===== src/rtl/bird_rom_arbiter_if.sv =====
// Shared sprite ROM bus: two requester ports, their return paths, and the ROM read port.
// slave = arbiter view; master = requesters plus ROM (driven by the environment).
interface bird_rom_arbiter_if #(
  parameter int ADDR_W = 13,
  parameter int DATA_W = 6
);
  logic              req0;
  logic              req1;
  logic [ADDR_W-1:0] addr0;
  logic [ADDR_W-1:0] addr1;
  logic              gnt0;
  logic              gnt1;
  logic              rvalid0;
  logic              rvalid1;
  logic [DATA_W-1:0] rdata0;
  logic [DATA_W-1:0] rdata1;
  logic [ADDR_W-1:0] rom_addr;
  logic [DATA_W-1:0] rom_dout;

  modport slave (
    input  req0, req1, addr0, addr1, rom_dout,
    output gnt0, gnt1, rvalid0, rvalid1, rdata0, rdata1, rom_addr
  );

  modport master (
    output req0, req1, addr0, addr1, rom_dout,
    input  gnt0, gnt1, rvalid0, rvalid1, rdata0, rdata1, rom_addr
  );
endinterface


===== src/rtl/bird_rom_arbiter.sv =====
// Two-way burst arbiter for one sprite ROM read port; returns tagged words per requester.
// Latency: grant 1 clk after request, data ROM_LAT+1 clks after a beat; no backpressure on returns.
// BIRD_ARB_RR_EN selects round-robin ties; default is fixed priority to requester 0.
module bird_rom_arbiter #(
  parameter int ADDR_W  = 13,
  parameter int DATA_W  = 6,
  parameter int ROM_LAT = 1,
  parameter int BURST   = 32
) (
  input  logic              clk,
  input  logic              rst_n,
  bird_rom_arbiter_if.slave bus
);
  typedef enum logic [1:0] {
    IDLE = 2'd0,
    G0   = 2'd1,
    G1   = 2'd2
  } state_t;

  localparam logic [7:0] BURST_LAST = 8'(BURST - 1);

  state_t     state;
  state_t     state_nxt;
  logic [7:0] cnt;
  logic [7:0] cnt_nxt;
  logic       cur_req;
  logic       oth_req;
  logic       cur_id;
  logic       beat;
  logic       burst_end;

  logic              tag_vld [ROM_LAT];
  logic              tag_id  [ROM_LAT];
  logic              rvalid0;
  logic              rvalid1;
  logic [DATA_W-1:0] rdata0;
  logic [DATA_W-1:0] rdata1;

`ifdef BIRD_ARB_RR_EN
  logic rr_ptr;
  logic rr_ptr_nxt;
`endif

  always_comb begin
    cur_req = 1'b0;
    oth_req = 1'b0;
    cur_id  = 1'b0;
    case (state)
      G0: begin
        cur_req = bus.req0;
        oth_req = bus.req1;
        cur_id  = 1'b0;
      end
      G1: begin
        cur_req = bus.req1;
        oth_req = bus.req0;
        cur_id  = 1'b1;
      end
      default: ;
    endcase
  end

  // In IDLE cur_req is 0, so a beat is simply "granted requester is asking".
  assign beat      = cur_req;
  assign burst_end = (state != IDLE) && (!cur_req || (cnt == BURST_LAST));

  always_comb begin
    state_nxt = state;
    cnt_nxt   = cnt;
`ifdef BIRD_ARB_RR_EN
    rr_ptr_nxt = rr_ptr;
`endif
    if (state == IDLE) begin
      cnt_nxt = 8'd0;
      if (bus.req0 && bus.req1) begin
`ifdef BIRD_ARB_RR_EN
        state_nxt = rr_ptr ? G1 : G0;
`else
        state_nxt = G0;
`endif
      end else if (bus.req0) begin
        state_nxt = G0;
      end else if (bus.req1) begin
        state_nxt = G1;
      end
    end else if (burst_end) begin
      cnt_nxt = 8'd0;
      // The other side always gets the next burst if it is waiting.
      if (oth_req) begin
        state_nxt = cur_id ? G0 : G1;
      end else if (cur_req) begin
        state_nxt = state;
      end else begin
        state_nxt = IDLE;
      end
`ifdef BIRD_ARB_RR_EN
      if (beat || (cnt != 8'd0)) begin
        rr_ptr_nxt = ~cur_id;
      end
`endif
    end else if (beat) begin
      cnt_nxt = cnt + 8'd1;
    end
  end

  always_ff @(posedge clk or negedge rst_n) begin
    if (!rst_n) begin
      state <= IDLE;
      cnt   <= 8'd0;
`ifdef BIRD_ARB_RR_EN
      rr_ptr <= 1'b0;
`endif
    end else begin
      state <= state_nxt;
      cnt   <= cnt_nxt;
`ifdef BIRD_ARB_RR_EN
      rr_ptr <= rr_ptr_nxt;
`endif
    end
  end

  // Tag pipe tracks the ROM's own latency so each word finds its owner.
  always_ff @(posedge clk or negedge rst_n) begin
    if (!rst_n) begin
      for (int i = 0; i < ROM_LAT; i++) begin
        tag_vld[i] <= 1'b0;
        tag_id[i]  <= 1'b0;
      end
    end else begin
      tag_vld[0] <= beat;
      tag_id[0]  <= cur_id;
      for (int i = 1; i < ROM_LAT; i++) begin
        tag_vld[i] <= tag_vld[i-1];
        tag_id[i]  <= tag_id[i-1];
      end
    end
  end

  always_ff @(posedge clk or negedge rst_n) begin
    if (!rst_n) begin
      rvalid0 <= 1'b0;
      rvalid1 <= 1'b0;
      rdata0  <= '0;
      rdata1  <= '0;
    end else begin
      rvalid0 <= tag_vld[ROM_LAT-1] && !tag_id[ROM_LAT-1];
      rvalid1 <= tag_vld[ROM_LAT-1] &&  tag_id[ROM_LAT-1];
      if (tag_vld[ROM_LAT-1] && !tag_id[ROM_LAT-1]) begin
        rdata0 <= bus.rom_dout;
      end
      if (tag_vld[ROM_LAT-1] && tag_id[ROM_LAT-1]) begin
        rdata1 <= bus.rom_dout;
      end
    end
  end

  assign bus.gnt0     = (state == G0);
  assign bus.gnt1     = (state == G1);
  assign bus.rom_addr = beat ? (cur_id ? bus.addr1 : bus.addr0) : '0;
  assign bus.rvalid0  = rvalid0;
  assign bus.rvalid1  = rvalid1;
  assign bus.rdata0   = rdata0;
  assign bus.rdata1   = rdata1;
endmodule


===== src/flat_wrapper.sv =====
// flat-port wrapper written by rule: the top's interface ports become plain ports
module bird_rom_arbiter_flat 
#(
  parameter int ADDR_W  = 13,
  parameter int DATA_W  = 6,
  parameter int ROM_LAT = 1,
  parameter int BURST   = 32
)
  (clk, rst_n, bus_req0, bus_req1, bus_addr0, bus_addr1, bus_rom_dout, bus_gnt0, bus_gnt1, bus_rvalid0, bus_rvalid1, bus_rdata0, bus_rdata1, bus_rom_addr);
  bird_rom_arbiter_if #(.ADDR_W(ADDR_W), .DATA_W(DATA_W)) bus_i ();
  input  logic clk;
  input  logic rst_n;
  input wire logic [$bits(bus_i.req0)-1:0] bus_req0;
  input wire logic [$bits(bus_i.req1)-1:0] bus_req1;
  input wire logic [$bits(bus_i.addr0)-1:0] bus_addr0;
  input wire logic [$bits(bus_i.addr1)-1:0] bus_addr1;
  input wire logic [$bits(bus_i.rom_dout)-1:0] bus_rom_dout;
  output wire logic [$bits(bus_i.gnt0)-1:0] bus_gnt0;
  output wire logic [$bits(bus_i.gnt1)-1:0] bus_gnt1;
  output wire logic [$bits(bus_i.rvalid0)-1:0] bus_rvalid0;
  output wire logic [$bits(bus_i.rvalid1)-1:0] bus_rvalid1;
  output wire logic [$bits(bus_i.rdata0)-1:0] bus_rdata0;
  output wire logic [$bits(bus_i.rdata1)-1:0] bus_rdata1;
  output wire logic [$bits(bus_i.rom_addr)-1:0] bus_rom_addr;
  assign bus_i.req0 = bus_req0;
  assign bus_i.req1 = bus_req1;
  assign bus_i.addr0 = bus_addr0;
  assign bus_i.addr1 = bus_addr1;
  assign bus_i.rom_dout = bus_rom_dout;
  assign bus_gnt0 = bus_i.gnt0;
  assign bus_gnt1 = bus_i.gnt1;
  assign bus_rvalid0 = bus_i.rvalid0;
  assign bus_rvalid1 = bus_i.rvalid1;
  assign bus_rdata0 = bus_i.rdata0;
  assign bus_rdata1 = bus_i.rdata1;
  assign bus_rom_addr = bus_i.rom_addr;
  bird_rom_arbiter #(.ADDR_W(ADDR_W), .DATA_W(DATA_W), .ROM_LAT(ROM_LAT), .BURST(BURST)) u_core (.clk(clk), .rst_n(rst_n), .bus(bus_i));
endmodule

===== config.mk =====
export PLATFORM = ihp-sg13g2
export DESIGN_NAME = bird_rom_arbiter_flat
export DESIGN_NICKNAME = d
export VERILOG_FILES = /design/src/rtl/bird_rom_arbiter_if.sv /design/src/rtl/bird_rom_arbiter.sv /design/src/flat_wrapper.sv
export SDC_FILE = /design/constraint.sdc
export NUM_CORES = 1
export LEC_CHECK = 0
export ABC_CLOCK_PERIOD_IN_PS = 950
export BUFFER_PORTS_ARGS = -buffer_cell sg13g2_buf_2
export CAP_MARGIN = 40
export CORE_MARGIN = 24
export CORE_UTILIZATION = 35
export CTS_CLUSTER_DIAMETER = 150
export DETAILED_ROUTE_END_ITERATION = 10
export GPL_ROUTABILITY_DRIVEN = 1
export PLACE_DENSITY_LB_ADDON = 0.05
export SETUP_SLACK_MARGIN = 0.02
export SYNTH_ARGS = -nofsm -noshare
export SYNTH_HDL_FRONTEND = slang
export SYNTH_SLANG_ARGS = --single-unit

===== constraint.sdc =====
create_clock -name clk -period 0.95 [get_ports clk]
set_input_delay 0.2375 -clock clk [delete_from_list [all_inputs] [get_ports clk]]
set_output_delay 0.2375 -clock clk [all_outputs]
set_load 0.01 [all_outputs]

==> qor.txt <==
Tap Count = 0
Clk pin slew, worst setup/hold paths = 0.05 ns
DRT Pass-1 Iters = 4
First-pass GRT wire length = 8.04 mm
Clock Power Share = 15.5%
Place WS = -0.119 ns
Root buf cell = buf_4
Clk_skew = 0.000790 ns
Largest net degree at the start of global routing = 9
Chip width = 128 µm
Setup ws final = -0.278 ns
Share of cells above drive strength 1 = 43.0%
Period Utilization, post-route = 129%
Fin crit period = 1.23 ns
Top-level port count = 65
Sink Count = 26
Internal power = 2.24 mW
Max-fanout violation count = 0
H-tree depth = 2
Routed wl Metal4 = 17 µm
Initial antenna violation count = 0
Metal3 WL = 2.07 mm
Top sig layer = Metal4
TritonCTS clock tree = done
Worst path required time = 0.71 ns
Net Sw Power = 0.537 mW
Crit path max fanout = 8
Crit-path cells = nand2b_1 > inv_2 > a22oi_1 > buf_2 > buf_8 > a21oi_1 > buf_2
Violations in the final reports = negative setup slack
Clk Latency, worst-skew pair = 0.19 ns
Outcome = finished with violations
Reg power frac = 64.4%
CP Capture Type = output port
Syn nets = 161
Initial Util = 37.4%
Ys Warns = 1
Total track usage = 4.51%
Max-Cap Viols = 0
Fmax = 0.815 GHz
Critical Path Most Common Cell = buf_2
Worst Tran Pin Value = 0.257 ns
Post-Synthesis Cell Area = 2260 µm²
Post-synthesis cell type count = 20
Comb pwr share = 20.1%
# rows = 20
DP HPWL = 4.57 mm
Total vias in the final route = 1165
Fillers = 350
Finish-stage setup viols = 14
WHS = 0.241 ns
Leak = 196 nW
Die area = 16500 µm²
Drt drc = 0
Inserted Diodes = 0
Switching share of power = 19.3%
Startpoint Class = flop
Yosys top cell by area = dfrbpq_1
Nets = 259
Peak VDD IR = 3.28 mV
Port buffer count = 64
RSZ-0062 raised after global routing = yes
Core Area = 6060 µm²
Final wirelength = 5.78 mm
DRT iter0 DRCs = 41
Metal2 WL = 3.70 mm
Slowest-stage cell, CP = dfrbpq_2
Vias in the first global route = 1206
Avg Inst Size Synth = 18.1 µm²
Global route overflow = 0
Register area share after synthesis = 56.3%
Longest Clk Path Bufs = 2
Die H = 128 µm
Crit path max-delay family = buffers and inverters
Worst path bufs/invs = 4
Max Slew Vio Count = 0
Area growth from synthesis to layout = 44.6%
Tightest Hold Check Type = input port to flop
Final hold vios = 0
DRT antenna net count = 0
Max-slew headroom = 89.7%
PD cells = 847 nW/µm²
Vias per inst = 5.22
Number of synthesized register bits = 26
Share of the synthesized area in the top cell type = 56.3%
Max incr delay on CP = 0.19 ns
Routed wire length per instance = 25.9 µm
Gpl congestion = 0.494
Critical path arrival = 0.99 ns
Inserted Clock Buffers = 5
Area contributors post-synth = dfrbpq_1 (56%), mux2_1 (10%), nand2_1 (9.6%), a21oi_1 (5.2%), nor2_1 (2.9%)
Synth Instances = 125
CP Class = flop to output port
Post-CTS Hold Fix Bufs = 0
-- power groups by stage --
stage	Clock [mW]	Sequential (mW)	Combinational, mW
finish	0.429	1.79	0.559
CTS	0.445	1.79	0.546
global placement	0	1.80	0.523
detailed placement	0	1.81	0.525
global route	0.485	1.80	0.615
floorplan	0	1.84	0.184
-- sequential cells by signal (all words and copies together) (netlist names) --
signal,count
u_core.tag_vld,1
u_core.state,2
u_core.bus.rdata1,6
u_core.tag_id,1
u_core.bus.rvalid0,1
u_core.bus.rdata0,6
u_core.bus.rvalid1,1
u_core.cnt,8
-- Yosys cell counts --
master	number
nand2_1	30
dfrbpq_1	26
a21oi_1	13
mux2_1	13
nor2_1	9
buf_1	5
inv_1	4
xor2_1	4
nand2b_1	3
nand3_1	3
and4_1	2
and4_2	2
nand3b_1	2
nor2b_1	2
xnor2_1	2
a22oi_1	1
inv_2	1
nand4_1	1
or2_1	1
or2_2	1
-- kinds of logic (layout without fill, tap and decap cells) --
| logic type | count (synthesis) | in the layout | share of synthesized area (%) |
|---|---|---|---|
| xor+xnor | 6 | 6 | 3.85 |
| simple gates | 56 | 56 | 20.9 |
| mux | 13 | 13 | 10.4 |
| compound gates | 14 | 14 | 5.69 |
| flops | 26 | 26 | 56.3 |
| buf+inv | 10 | 108 | 2.88 |
-- cell usage in the layout (no fill, tap or decap) --
cell type	count
mux2_1	13
nand3_1	3
dfrbpq_2	5
and4_1	2
inv_2	1
buf_1	24
nand2b_1	3
xnor2_1	2
nand3b_1	2
nand2_1	30
buf_8	5
a21oi_1	3
a21oi_2	10
nor2_1	9
buf_4	5
or2_2	1
nor2b_1	2
a22oi_1	1
inv_1	6
and4_2	2
dfrbpq_1	21
buf_2	67
xor2_1	4
or2_1	1
nand4_1	1
-- cell type report --
cell class	count	area (µm²)	area share, %
flip-flops and latches	26	1280	39.2
multi-input cells	89	980	29.9
repair buffers	96	900	27.5
clock buffers	5	72.6	2.22
inverters	5	29.0	0.886
clock inverters	2	10.9	0.332
-- worst paths after layout --
| check | slack (ns) | startpoint | cells past startpoint | endpoint |
|---|---|---|---|---|
| min in group asynchronous | 0.28 | rst_n | 1 | u_core.cnt[3] |
| worst max-delay path | -0.28 | u_core.state[0] | 7 | bus_rom_addr[8] |
| worst min-delay path | 0.24 | bus_rom_dout[5] | 2 | u_core.bus.rdata0[5] |
| max in group asynchronous | 0.42 | rst_n | 2 | u_core.bus.rdata0[1] |
| worst max register to register | 0 | u_core.cnt[3] | 4 | u_core.state[0] |
| worst min register to register | 0.32 | u_core.bus.rdata0[5] | 1 | u_core.bus.rdata0[5] |
-- metal layers --
| layer | global-route usage [%] | vias up |
|---|---|---|
| Metal5 | 0 | - |
| Metal4 | 0 | 0 |
| Metal1 | - | 635 |
| Metal3 | 6.41 | 4 |
| Metal2 | 12.3 | 526 |
-- stage by stage --
step	TNS, ns	instance area, µm²	utilization (%)	power, mW	std cells
after floorplan	0	2270	-	2.02	125
after global placement	-0.272	3020	49.8	2.32	209
after detailed placement	-1.22	3020	49.8	2.33	209
after CTS	-3.54	3180	52.4	2.78	221
after global routing	-4.29	3270	54.0	2.90	223
final	-3.33	3270	54.0	2.78	223
-- timing repair --
item / 4_1_cts / 5_1_grt
gates resized for setup: 9 / 14
cloned: 0 / 0
endpoints found under the setup margin: 21 / 26
pin swaps: 4 / 4
setup buffers: 16 / 3
(Power assumes the default switching activity.)
